**src/rtl/programmable_fault_injector.sv**
```systemverilog
// programmable_fault_injector: flips one, two or a burst of codeword bits in a delay/repeat window.
// Define FI_LFSR_EN to take the base bit index from a 16-bit LFSR instead of cfg_addr_a.
module programmable_fault_injector #(
  parameter int          CODE_W    = 12,
  parameter int          ADDR_W    = 4,
  parameter int          CNT_W     = 8,
  parameter logic [15:0] LFSR_SEED = 16'hACE1
) (
  input  logic              clk,
  input  logic              rst,
  input  logic              cfg_valid,
  output logic              cfg_ready,
  input  logic [1:0]        cfg_mode,
  input  logic [ADDR_W-1:0] cfg_addr_a,
  input  logic [ADDR_W-1:0] cfg_addr_b,
  input  logic [ADDR_W-1:0] cfg_burst_len,
  input  logic [CNT_W-1:0]  cfg_delay,
  input  logic [CNT_W-1:0]  cfg_repeat,
  input  logic              abort,
  input  logic              in_valid,
  input  logic [CODE_W-1:0] in_code,
  output logic              out_valid,
  output logic [CODE_W-1:0] out_code,
  output logic [CODE_W-1:0] out_fault_mask,
  output logic              out_injected,
  output logic              busy,
  output logic              done
);

  typedef enum logic [1:0] {S_IDLE, S_DELAY, S_INJECT, S_DONE} state_e;

  if (LFSR_SEED == 16'h0 || (1 << ADDR_W) < CODE_W || CODE_W < 2) begin : g_param_check
    $error("programmable_fault_injector: illegal parameter set");
  end

  state_e              state_q, state_d;
  logic [1:0]          mode_q, mode_d;
  logic [ADDR_W-1:0]   b_q, b_d;
  logic [ADDR_W-1:0]   len_q, len_d;
  logic [CNT_W-1:0]    rep_q, rep_d;
  logic [CNT_W-1:0]    dly_cnt_q, dly_cnt_d;
  logic [CNT_W-1:0]    rep_cnt_q, rep_cnt_d;
  logic                accept;
  int                  a_eff;
  logic [CODE_W-1:0]   mask_now;
  logic                out_valid_q;
  logic [CODE_W-1:0]   out_code_q, out_mask_q;

  assign accept = cfg_valid && (state_q == S_IDLE);

`ifdef FI_LFSR_EN
  logic        fault_beat;
  logic [15:0] lfsr_q, lfsr_d;
  logic [15:0] a_mod;

  assign fault_beat = (state_q == S_INJECT) && in_valid;
  assign lfsr_d     = fault_beat ? {lfsr_q[14:0], lfsr_q[15] ^ lfsr_q[13] ^ lfsr_q[12] ^ lfsr_q[10]}
                                 : lfsr_q;
  assign a_mod      = lfsr_q % 16'(CODE_W);
  assign a_eff      = int'(a_mod);

  always_ff @(posedge clk or posedge rst) begin
    if (rst) lfsr_q <= LFSR_SEED;
    else     lfsr_q <= lfsr_d;
  end
`else
  logic [ADDR_W-1:0] a_q, a_d;

  assign a_d   = accept ? cfg_addr_a : a_q;
  assign a_eff = int'(a_q);

  always_ff @(posedge clk or posedge rst) begin
    if (rst) a_q <= '0;
    else     a_q <= a_d;
  end
`endif

  // Bit j is in a burst when its wrapped distance from the base index is below the length.
  function automatic logic [CODE_W-1:0] build_mask(input logic [1:0] mode, input int a,
                                                   input int b, input int len);
    logic [CODE_W-1:0] m;
    int                off;
    m = '0;
    for (int j = 0; j < CODE_W; j++) begin
      off = (j >= a) ? j - a : j + CODE_W - a;
      case (mode)
        2'd1:    m[j] = (j == a);
        2'd2:    m[j] = (j == a) || (j == b);
        2'd3:    m[j] = (a < CODE_W) && (off < len);
        default: m[j] = 1'b0;
      endcase
    end
    return m;
  endfunction

  assign mask_now = (state_q == S_INJECT) ? build_mask(mode_q, a_eff, int'(b_q), int'(len_q)) : '0;

  always_comb begin
    state_d   = state_q;
    mode_d    = mode_q;
    b_d       = b_q;
    len_d     = len_q;
    rep_d     = rep_q;
    dly_cnt_d = dly_cnt_q;
    rep_cnt_d = rep_cnt_q;
    case (state_q)
      S_IDLE: begin
        if (cfg_valid) begin
          mode_d    = cfg_mode;
          b_d       = cfg_addr_b;
          len_d     = cfg_burst_len;
          rep_d     = cfg_repeat;
          dly_cnt_d = cfg_delay;
          rep_cnt_d = cfg_repeat;
          if (cfg_mode != 2'd0) state_d = (cfg_delay == '0) ? S_INJECT : S_DELAY;
        end
      end
      S_DELAY: begin
        if (in_valid) begin
          dly_cnt_d = dly_cnt_q - CNT_W'(1);
          if (dly_cnt_q == CNT_W'(1)) state_d = S_INJECT;
        end
        if (abort) state_d = S_IDLE;
      end
      S_INJECT: begin
        if (in_valid && rep_q != '0) begin
          rep_cnt_d = rep_cnt_q - CNT_W'(1);
          if (rep_cnt_q == CNT_W'(1)) state_d = S_DONE;
        end
        if (abort) state_d = S_IDLE;
      end
      S_DONE:  state_d = S_IDLE;
      default: state_d = S_IDLE;
    endcase
  end

  always_ff @(posedge clk or posedge rst) begin
    if (rst) begin
      state_q   <= S_IDLE;
      mode_q    <= '0;
      b_q       <= '0;
      len_q     <= '0;
      rep_q     <= '0;
      dly_cnt_q <= '0;
      rep_cnt_q <= '0;
    end else begin
      state_q   <= state_d;
      mode_q    <= mode_d;
      b_q       <= b_d;
      len_q     <= len_d;
      rep_q     <= rep_d;
      dly_cnt_q <= dly_cnt_d;
      rep_cnt_q <= rep_cnt_d;
    end
  end

  // Output stage: one register between input beat and faulted codeword
  always_ff @(posedge clk or posedge rst) begin
    if (rst) begin
      out_valid_q <= 1'b0;
      out_code_q  <= '0;
      out_mask_q  <= '0;
    end else begin
      out_valid_q <= in_valid;
      if (in_valid) begin
        out_code_q <= in_code ^ mask_now;
        out_mask_q <= mask_now;
      end
    end
  end

  assign out_valid      = out_valid_q;
  assign out_code       = out_code_q;
  assign out_fault_mask = out_mask_q;
  assign out_injected   = |out_mask_q;
  assign cfg_ready      = (state_q == S_IDLE);
  assign busy           = (state_q == S_DELAY) || (state_q == S_INJECT);
  assign done           = (state_q == S_DONE);

endmodule
```
**config.mk**
```make
export PLATFORM = asap7
export DESIGN_NAME = programmable_fault_injector
export DESIGN_NICKNAME = d
export VERILOG_FILES = /design/src/rtl/programmable_fault_injector.sv
export SDC_FILE = /design/constraint.sdc
export NUM_CORES = 1
export LEC_CHECK = 0
export ABC_AREA = 1
export BUFFER_PORTS_ARGS = -buffer_cell BUFx4_ASAP7_75t_R
export CAP_MARGIN = 25
export CORE_AREA = 1.2 1.2 11.9 12.1
export CORNER = BC
export DETAILED_ROUTE_END_ITERATION = 10
export DIE_AREA = 0 0 13.1 13.3
export GPL_TIMING_DRIVEN = 0
export PLACE_DENSITY = 0.87
export SLEW_MARGIN = 20
export SYNTH_ARGS = -nofsm -noshare
export SYNTH_HDL_FRONTEND = slang
export SYNTH_SLANG_ARGS = --single-unit
```
**constraint.sdc**
```tcl
# times in ps, capacitances in fF
create_clock -name clk -period 540 [get_ports clk]
set_clock_uncertainty 20 [all_clocks]
set_input_delay 0 -clock clk [delete_from_list [all_inputs] [get_ports clk]]
set_output_delay 0 -clock clk [all_outputs]
set_load 3 [all_outputs]
```
### Word-level counts from Yosys, hierarchy flattened

Index checks and enable logic that the tools add are counted.

| operators by class | value |
|---|---|
| $lt $le $gt $ge | 25 |
| reduce and logical (&&, ||, !) cells | 40 |
| muxes and demuxes | 41 |
| add/sub/neg operators | 26 |
| bitwise logic cells | 1 |
| equal/unequal tests | 38 |

Operators with widths:

| operator | count |
|---|---|
| 32-bit by 5-bit less-than comparator with 1-bit output | 12 |
| 32-bit two-way mux | 12 |
| 4-bit == test (first input constant) | 16 |
| 5-bit by 4-bit subtractor with 6-bit output (first input constant) | 8 |
| 4-bit by 4-bit subtractor with 5-bit output (first input constant) | 8 |
| 1-bit case mux with 3 select lines | 12 |
| 32-bit zero test | 1 |
| 8-bit two-way mux | 4 |
| 8-bit case mux with 2 select lines | 2 |
| 3-bit by 4-bit subtractor with 5-bit output (first input constant) | 4 |
| 2-bit two-way mux | 9 |
| 3-bit by 4-bit == test with 1-bit output (first input constant) | 4 |
| 8-bit by 1-bit == test with 1-bit output (second input constant) | 2 |
| 3-bit by 4-bit greater-or-equal comparator with 1-bit output (first input constant) | 4 |
| 4-bit greater-or-equal comparator (first input constant) | 4 |
| 8-bit by 1-bit subtractor with 8-bit output (second input constant) | 2 |
| 1-bit logical AND | 14 |
| 1-bit logical OR | 13 |
| 12-bit two-way mux | 1 |
| 3-bit inequality test (second input constant) | 4 |
| 12-bit OR reduction | 1 |
| 12-bit bitwise XOR | 1 |
| 1-bit by 4-bit subtractor with 5-bit output (first input constant) | 2 |
| 2-bit by 4-bit subtractor with 5-bit output (first input constant) | 2 |
| other kinds (17) | 29 |

| storage, ports and cells | value |
|---|---|
| bits of input ports | 47 |
| register bits | 65 |
| output and inout port bits | 29 |

### Longest topological paths before layout

Gate-level depths: netlist (run 1).

| logic depth | value |
|---|---|
| depth after elaboration | 7 |
| depth in mapped cells | 12 |
| mapped depth without buffers | 11 |

### Worst setup path after synthesis (run 1)

OpenSTA, ideal clock, no wires.

| path | value |
|---|---|
| path type | reg-to-reg |
| from | register a_q[2] |
| to | register out_code_q[5] (netlist: out_code[5]) |
| arrival time | 199.1 ps |
| data required time | 504.8 ps |
| cell stages (with the launch flop) | 11 |
| slack | 305.8 ps |
| setup time | 15.2 ps |
| cells stage by stage | DFFASRHQNx1 > BUFx12f > NAND2x1 > INVx1 > NOR2x1 > XOR2x2 > OR2x2 > AOI21x1 > OAI21x1 > XOR2x1 > AOI21x1 |

| on the way | value |
|---|---|
| cells in the longest elaborated chain, start to end | 7 |
| elaborated cells on any way between the ends | 12 |
| those cells by class | add/sub: 2; order compare: 3; eq/ne: 1; mux: 3; bitwise: 1; reduce/logical: 2 |

Ends and longest elaborated chain:

| element | line | text |
|---|---|---|
| start: declaration | 67 | `logic [ADDR_W-1:0] a_q, a_d;` |
| start signal: assignment | 73 | `if (rst) a_q <= '0;` |
| start signal: assignment | 74 | `else a_q <= a_d;` |
| 5-bit by 4-bit subtractor with 6-bit output, or another cell as far along | 85 | `off = (j >= a) ? j - a : j + CODE_W - a;` |
| 32-bit two-way mux | 85 |  |
| 32-bit by 5-bit less-than comparator with 1-bit output | 89 | `2'd3: m[j] = (a < CODE_W) && (off < len);` |
| 1-bit logical AND | 89 |  |
| 1-bit case mux with 3 select lines * | 86 | `case (mode)` |
| 12-bit two-way mux * | 96 | `assign mask_now = (state_q == S_INJECT) ? build_mask(mode_q, a_eff, int'(b_q), int'(len_q)) : '0;` |
| 12-bit bitwise XOR * | 166 | `out_code_q <= in_code ^ mask_now;` |
| end signal: assignment | 166 |  |
| end: declaration | 47 | `logic [CODE_W-1:0] out_code_q, out_mask_q;` |

Mark *: on every way between the ends. The rest lies on a longest branch, timed or not.
A chain may end at the register's enable or synchronous reset.

### Worst setup path after layout (run 1)

| path | value |
|---|---|
| from | register a_q[2] |
| to | register out_code_q[1] (netlist: out_code[1]) |

| on the way | value |
|---|---|
| cells in the longest elaborated chain, start to end | 7 |
| elaborated cells on any way between the ends | 12 |
| those cells by class | add/sub: 2; order compare: 3; eq/ne: 1; mux: 3; bitwise: 1; reduce/logical: 2 |

Ends and longest elaborated chain:

| element | line |
|---|---|
| 4-bit by 4-bit subtractor with 5-bit output, or another cell as far along | 85 |
| 32-bit two-way mux | 85 |
| 32-bit by 5-bit less-than comparator with 1-bit output | 89 |
| 1-bit logical AND | 89 |
| 1-bit case mux with 3 select lines * | 86 |
| 12-bit two-way mux * | 96 |
| 12-bit bitwise XOR * | 166 |

Marks and branches as above.

==> results of run 1 <==
==> final cells by class <==
class | instances | area [um2]
buffer | 26 | 2.46
clock buffer | 12 | 1.30
clock inverter | 4 | 0.321
fill | 335 | 11.7
inverter | 82 | 3.89
multi-input combinational | 391 | 39.7
sequential | 65 | 24.6
tap | 78 | 2.27
tie | 65 | 2.84
timing repair buffer | 278 | 22.9
==> critical path: cells and delay by family, from the launching register on <==
kind | cells | cell delay (ps)
buffers and inverters | 5 | 78
AO/OA/AOI/OAI | 2 | 20
flip-flops | 1 | 55
AND/OR/NAND/NOR | 6 | 67
XOR/XNOR | 1 | 30
==> registers in the layout (all words and copies together) (netlist names), 4 cells and up <==
| signal | count |
|---|---|
| a_q | 4 |
| out_fault_mask | 12 |
| out_code | 12 |
| rep_q | 8 |
| len_q | 4 |
| b_q | 4 |
| dly_cnt_q | 8 |
| rep_cnt_q | 8 |
==> power by group through the flow <==
stage          Sequential [uW]  Clock, uW  Combinational (uW)
3_3_place_gp               330          0                 893
2_1_floorplan              324          0                 787
3_5_place_dp               330          0                 910
6_report                   334        134                1040
5_1_grt                    335        138                1070
4_1_cts                    327        130                 996
==> cells in the final DEF (no fill, tap or decap), drive strengths merged, types with 3 or more instances in the layout <==
master,n
OR4,3
NOR2,88
AOI21,41
DFFASRHQN,65
AO21,68
INV,86
TIEHI,65
NAND3,4
XNOR2,7
OA211,3
AO32,3
OAI21,38
OA21,14
AND2,19
AO22,4
AOI22,6
XOR2,6
BUF,316
NAND2,50
AND4,5
AND3,20
==> cell usage after synthesis (2+ instances only) <==
library cell / number
NOR2x1: 85
INVx1: 72
AO21x1: 67
DFFASRHQNx1: 65
NAND2x1: 48
AOI21x1: 41
OAI21x1: 38
AND3x1: 20
AND2x2: 19
BUFx2: 16
OA21x2: 14
AOI22x1: 6
INVx2: 6
AND4x1: 5
XNOR2x1: 5
AO22x1: 4
NAND3x1: 4
XOR2x2: 4
AO32x1: 3
BUFx3: 3
BUFx6f: 3
NOR2x2: 3
OA211x2: 3
OR4x1: 3
AND5x1: 2
BUFx4f: 2
INVx3: 2
MAJx2: 2
NAND2x2: 2
NOR3x1: 2
OR5x1: 2
XNOR2x2: 2
XOR2x1: 2
==> logic make-up (layout without fill, tap and decap cells) <==
family	after synthesis	count (layout)	synth area share (%)
AO/OA/AOI/OAI	179	179	26.9
XOR/XNOR	13	13	3.09
adder cells (fa/ha/maj)	2	2	0.371
buffers and inverters	108	402	8.97
flip-flops	65	65	34.9
other	1	65	0.0619
AND/OR/NAND/NOR	197	197	25.7
==> through the flow <==
step | utilization (%) | hold WS (ps) | total power (uW)
floorplan | - | -30.0 | 1110
global placement | 74.5 | -13.1 | 1220
detailed placement | 75.1 | -13.0 | 1240
CTS | 87.0 | -39.0 | 1450
global route | 89.6 | -0.132 | 1540
finish | 89.6 | 0.309 | 1510
==> metal layers <==
| layer | up-vias | global-route usage, % | part of all wire (%) | wire (um) |
|---|---|---|---|---|
| M2 | 3583 | 25.3 | 27 | 578 |
| M3 | 788 | 30.3 | 55 | 1190 |
| M6 | 0 | 0 | 0 | 0 |
| M5 | 2 | 2.85 | 4.2 | 90 |
| M7 | - | 0 | 0 | 0 |
| M1 | 2480 | - | - | - |
| M4 | 106 | 2.53 | 14 | 302 |
==> path summary, 6_finish.rpt <==
kind | to | slack (ps) | cells after the start
min | out_code[2]$_DFFE_PP0P_ | 0.3 | 8
max in group asynchronous | a_q[2]$_DFFE_PP0P_ | 418 | 9
max | out_code[1]$_DFFE_PP0P_ | 251 | 14
max reg2reg | out_code[1]$_DFFE_PP0P_ | 251 | 14
min in group asynchronous | out_code[7]$_DFFE_PP0P_ | 3 | 7
min reg2reg | dly_cnt_q[3]$_DFFE_PP0P_ | 19 | 1
==> results.py, run 1 <==
metrics = {
    "run_status": {
        "status": "complete, no violations",
    },
    "critical_path": {
        "slowest_delay_ps": 55,
        "r2r_start": "a_q[2]$_DFFE_PP0P_",
        "setup.worst_path.start": "a_q[2]$_DFFE_PP0P_",
        "worst_setup_path_start_kind": "flop",
        "cpMaxStageDelayCell": "DFFASRHQNx1",
        "endpoint_kind": "flop",
        "crit_type": "flop to flop",
        "cp_max_fo": 10,
        "path_common_cell": "NAND2x1",
        "crit_chain": "BUFx12f -> NAND2x1 -> INVx1 -> NOR2x1 -> XOR2x2 -> NAND2x1 -> NAND2x1 -> OAI21x1 -> NAND3x1 -> BUFx2 -> NAND2x1 -> BUFx2 -> AOI21x1 -> BUFx2",
        "cp.arrival_ps": 301,
        "cp.required_ps": 553,
    },
    "finish": {
        "layout-drive-gt1-share_pct": 41.4,
        "diodes": 0,
        "layout.cells.non_filler": 1001,
        "syn_to_final_growth_pct": 41.9,
        "fin_nets": 965,
        "design_area_um2": 100,
    },
    "place": {
        "io_buffers": 75,
        "post-place-ws_ps": 290,
        "hpwl_um": 1220,
        "place_area_um2": 84.1,
        "gp_congestion": 0.602,
        "placed_cells": 784,
    },
    "floorplan": {
        "core_um2": 112,
        "dieArea_um2": 174,
        "rows": 39,
        "die_w_um": 13.1,
        "initial_core_util_pct": 63.1,
        "ios": 76,
        "die-height_um": 13.3,
    },
    "route": {
        "first_iter_violations": 190,
        "ant_nets": 0,
        "drt_first_pass_iters": 4,
        "wl_per_cell_um": 2.16,
        "vias": 6959,
        "drt-total-wl_um": 2160,
        "viasPerCell": 6.95,
        "drcViolationCount": 0,
    },
    "clock_tree": {
        "ctsHoldBuffers": 161,
        "ctsResizeCount": 0,
        "cts_buffers": 9,
        "path_clk_slew_ps": 19,
        "htree_levels": 3,
        "insertion_delay_ps": 47,
        "cts_setup_buffers": 0,
        "cts.path.max_buffers": 2,
        "root_buffer": "BUFx4",
        "cts_tree": "built",
        "clock-sinks": 65,
    },
    "power": {
        "ir_drop_v": 0.00567,
        "clockPowerShare_pct": 8.9,
        "p_int_uw": 768,
        "combPwrFrac_pct": 69.0,
        "swShare_pct": 49.1,
        "sequentialPowerShare_pct": 22.1,
        "powerDensity_mw_per_mm2": 15000,
        "switchingPower_uw": 740,
        "power.leakage_uw": 0.0546,
    },
    "global_route": {
        "grt_first_pass_wirelength_um": 2900,
        "grt_overflow": 0,
        "groute.usage.overall_pct": 12.7,
        "grt_pass1_vias": 6232,
        "grt_start_max_net_pins": 31,
    },
    "min_path": {
        "holdCritPathClass": "input port to flop",
        "hp-start": "in_code[2]",
    },
    "synthesis": {
        "synth_top_area_share_pct": 34.9,
        "netlist_instances": 565,
        "synth_area_um2": 70.7,
        "synth-main-ff-cell": "DFFASRHQNx1",
        "synth_top_area_cell": "DFFASRHQNx1",
        "synth_warnings": 1,
        "synth-async-reset-ratio_pct": 100,
        "yosys-top-cells-area": "DFFASRHQNx1 (35%), NOR2x1 (11%), AO21x1 (8.3%), AOI21x1 (6.8%), OAI21x1 (6.3%)",
        "synth.distinct_cells": 43,
        "ys_ff_latch": 65,
        "ys_seq_area_share_pct": 34.9,
        "avgSynthCellArea_um2": 0.125,
    },
    "timing": {
        "period_share_pct": 53.5,
        "fin_ws_ps": 251,
        "rsz0062_at_grt": "no",
        "hold_violations": 0,
        "max_freq_mhz": 3460,
        "finalSetupViolations": 0,
        "finalSetupTns_ps": 0,
        "final_max_slew_viol_count": 0,
        "finalCriticalPeriod_ps": 289,
        "slew_headroom_pct": 84.0,
        "worst_pin_slew_ps": 51.3,
    },
    "job": {
        "maxCapViolations": 0,
    },
}
Note: power is estimated with default switching activity, not from simulation.
==> inputs of run 2 (changes only) <==
ABC_AREA = 0   (was 1)
CORE_AREA = 1.2 1.2 12.1 12.3   (was 1.2 1.2 11.9 12.1)
DIE_AREA = 0 0 13.3 13.5   (was 0 0 13.1 13.3)
PLACE_DENSITY = 0.82   (was 0.87)
clock period = 270 ps   (was 540 ps; I/O delays follow)
==> run 2 against run 1 <==
Sequential share of layout area is 0.57 points higher. Fmax rose by 8.3%. Synthesized cell count decreased by 9.7%. Wire length is 15% lower. Total power rose by 95%. Via count down 6.4%. Utilization shrank 5.9 points. Cell area shrank 2.3%.
==> results.py, run 2 <==
metrics = {
    "floorplan": {
        "dieArea_um2": 180,
        "rows": 40,
        "initial_core_util_pct": 58.2,
        "core_um2": 117,
        "die-height_um": 13.5,
        "ios": 76,
        "die_w_um": 13.3,
    },
    "power": {
        "sequentialPowerShare_pct": 23.6,
        "power.leakage_uw": 0.0540,
        "ir_drop_v": 0.0143,
        "finalPower_uw": 2930,
        "p_int_uw": 1650,
        "clockPowerShare_pct": 9.1,
        "swShare_pct": 43.6,
        "combPwrFrac_pct": 67.4,
        "powerDensity_mw_per_mm2": 29900,
        "switchingPower_uw": 1280,
    },
    "clock_tree": {
        "cts.path.max_buffers": 2,
        "insertion_delay_ps": 48,
        "cts_tree": "built",
        "root_buffer": "BUFx4",
        "path_clk_slew_ps": 17,
        "htree_levels": 3,
        "ctsResizeCount": 0,
        "clock-sinks": 65,
        "cts_buffers": 9,
    },
    "critical_path": {
        "slowest_delay_ps": 58,
        "cp_max_fo": 10,
        "crit_chain": "BUFx6f -> NAND2x1 -> NAND2x1 -> OR3x1 -> AO221x1 -> AOI221x1 -> XOR2x1 -> BUFx2 -> OA21x2",
        "path_common_cell": "NAND2x1",
        "crit_type": "flop to flop",
        "cp.arrival_ps": 279,
        "endpoint_kind": "flop",
        "cpMaxStageDelayCell": "DFFASRHQNx1",
        "cp.required_ps": 283,
        "worst_setup_path_start_kind": "flop",
    },
    "synthesis": {
        "synth_simple_gate_area_share_pct": 22.7,
        "synth_top_area_share_pct": 36.1,
        "synth_common_cells": "DFFASRHQNx1 (65), INVx1 (60), NAND2x1 (42), OA21x2 (38), AO21x1 (31)",
        "synth_comb_area_leader": "compound AO/OA/AOI/OAI gates",
        "synth_area_um2": 68.2,
        "netlist_instances": 510,
        "synth-xor-area-share_pct": 2.20,
        "synth_top_area_cell": "DFFASRHQNx1",
        "ys_ff_latch": 65,
        "synth_compound_area_share_pct": 29.2,
        "ys_seq_area_share_pct": 36.1,
        "yosys-top-cells-area": "DFFASRHQNx1 (36%), OA21x2 (5.7%), NAND2x1 (5.4%), AOI22x1 (4.5%), OAI21x1 (4.1%)",
        "synth-main-ff-cell": "DFFASRHQNx1",
        "yosys.area_share.adder_pct": 1.92,
        "synth-async-reset-ratio_pct": 100,
        "avgSynthCellArea_um2": 0.134,
        "synth.distinct_cells": 46,
        "post-synth-top-count-cell": "DFFASRHQNx1",
        "synth_warnings": 1,
    },
    "timing": {
        "hold_violations": 0,
        "finalCriticalPeriod_ps": 267,
        "slew_headroom_pct": 69.9,
        "rsz0062_at_grt": "no",
        "final_max_slew_viol_count": 0,
        "finalSetupTns_ps": 0,
        "worst_pin_slew_ps": 96.4,
        "max_freq_mhz": 3750,
        "finalSetupViolations": 0,
        "period_share_pct": 98.7,
        "fin_ws_ps": 3.39,
    },
    "global_route": {
        "groute.usage.overall_pct": 11.8,
        "grt_first_pass_wirelength_um": 2790,
        "grt_start_max_net_pins": 36,
        "grt_overflow": 0,
        "grt_pass1_vias": 5708,
    },
    "route": {
        "drt-total-wl_um": 1840,
        "ant_nets": 0,
        "first_iter_violations": 216,
        "wl_per_cell_um": 1.93,
        "drt_first_pass_iters": 4,
        "viasPerCell": 6.84,
        "drcViolationCount": 0,
        "vias": 6515,
    },
    "run_status": {
        "status": "complete, no violations",
    },
    "finish": {
        "finish.utilization_pct": 83.7,
        "syn_to_final_growth_pct": 43.8,
        "fillers": 485,
        "layout_commonest_cell": "BUFx2",
        "layout-drive-gt1-share_pct": 49.9,
        "layout.cells.non_filler": 952,
        "fin_nets": 915,
        "diodes": 0,
        "final_cell_mix": "BUFx2 (226), BUFx4 (85), DFFASRHQNx1 (65), TIEHIx1 (65), INVx1 (59)",
    },
    "place": {
        "gp_congestion": 0.585,
        "io_buffers": 75,
        "hpwl_um": 1190,
        "placed_cells": 730,
        "post-place-ws_ps": 12.7,
    },
    "job": {
        "maxCapViolations": 0,
    },
    "min_path": {
        "holdCritPathClass": "input port to flop",
    },
}
## run 2: timing repair
item                       CTS  global route
setup buffers                0             3
hold buffers               152            52
setup endpoints to repair    0             1
hold endpoints to repair    87            32
## run 2: area by class of cell
class                   instances  area, um2  share of cell area [%]
inverters                      61       2.70                    2.75
plain buffers                  29       2.64                    2.69
tie cells                      65       2.84                    2.90
multi-input cells             354       38.2                    39.0
repair buffers                283       23.1                    23.6
clock inverters                 2      0.146                   0.149
well taps                      80       2.33                    2.38
clock buffers                  13       1.47                    1.50
flip-flops and latches         65       24.6                    25.1
## run 2: through the flow
step	hold WS, ps	cell area, um2
4_1_cts	-38.0	94.0
2_1_floorplan	-30.0	71.0
3_5_place_dp	-12.2	81.3
6_report	1.72	98.1
3_3_place_gp	-12.0	81.0
5_1_grt	0.229	98.1
## run 2: logic make-up (layout without fill, tap and decap cells)
kind of cell    after synthesis  in the layout
compound gates              167            167
xor+xnor                      9              9
fa+ha+maj                    10             10
buf+inv                      90            388
simple gates                168            168
other cells                   1             65
flops                        65             65
## run 2: power by group through the flow
stage / sequential (uW) / clock [uW] / combinational, uW
floorplan: 680 / 0 / 1470
global placement: 695 / 0 / 1690
detailed placement: 698 / 0 / 1710
CTS: 688 / 266 / 1900
global route: 699 / 278 / 2040
finish: 691 / 267 / 1980
## run 2: critical path: cells and delay by family (launching register included)
kind | cells | cell delay, ps
buffers and inverters | 2 | 38
xor gates and xnor gates | 1 | 18
DFF | 1 | 58
and+or+nand+nor | 3 | 59
AOI/OAI and AO/OA | 3 | 57
## run 2: final timing paths
kind,start,end,slack (ps),cells past startpoint
min reg2reg,out_fault_mask[10]$_DFFE_PP0P_,out_fault_mask[10]$_DFFE_PP0P_,21,1
max,a_q[1]$_DFFE_PP0P_,out_code[2]$_DFFE_PP0P_,3,9
min in group asynchronous,rst,dly_cnt_q[6]$_DFFE_PP0P_,3,7
max in group asynchronous,rst,out_fault_mask[2]$_DFFE_PP0P_,182,7
max reg2reg,a_q[1]$_DFFE_PP0P_,out_code[2]$_DFFE_PP0P_,3,9
min,cfg_repeat[0],rep_q[0]$_DFFE_PP0P_,2,6
## run 2: layer usage
metal	routed length, um	vias up	track usage, %	part of all wire (%)
M2	610	3461	26.4	33
M1	-	2445	-	-
M6	1	0	0	0.054
M4	208	58	2.36	11
M7	0	-	0	0
M3	966	549	25.5	53
M5	52	2	3.08	2.8
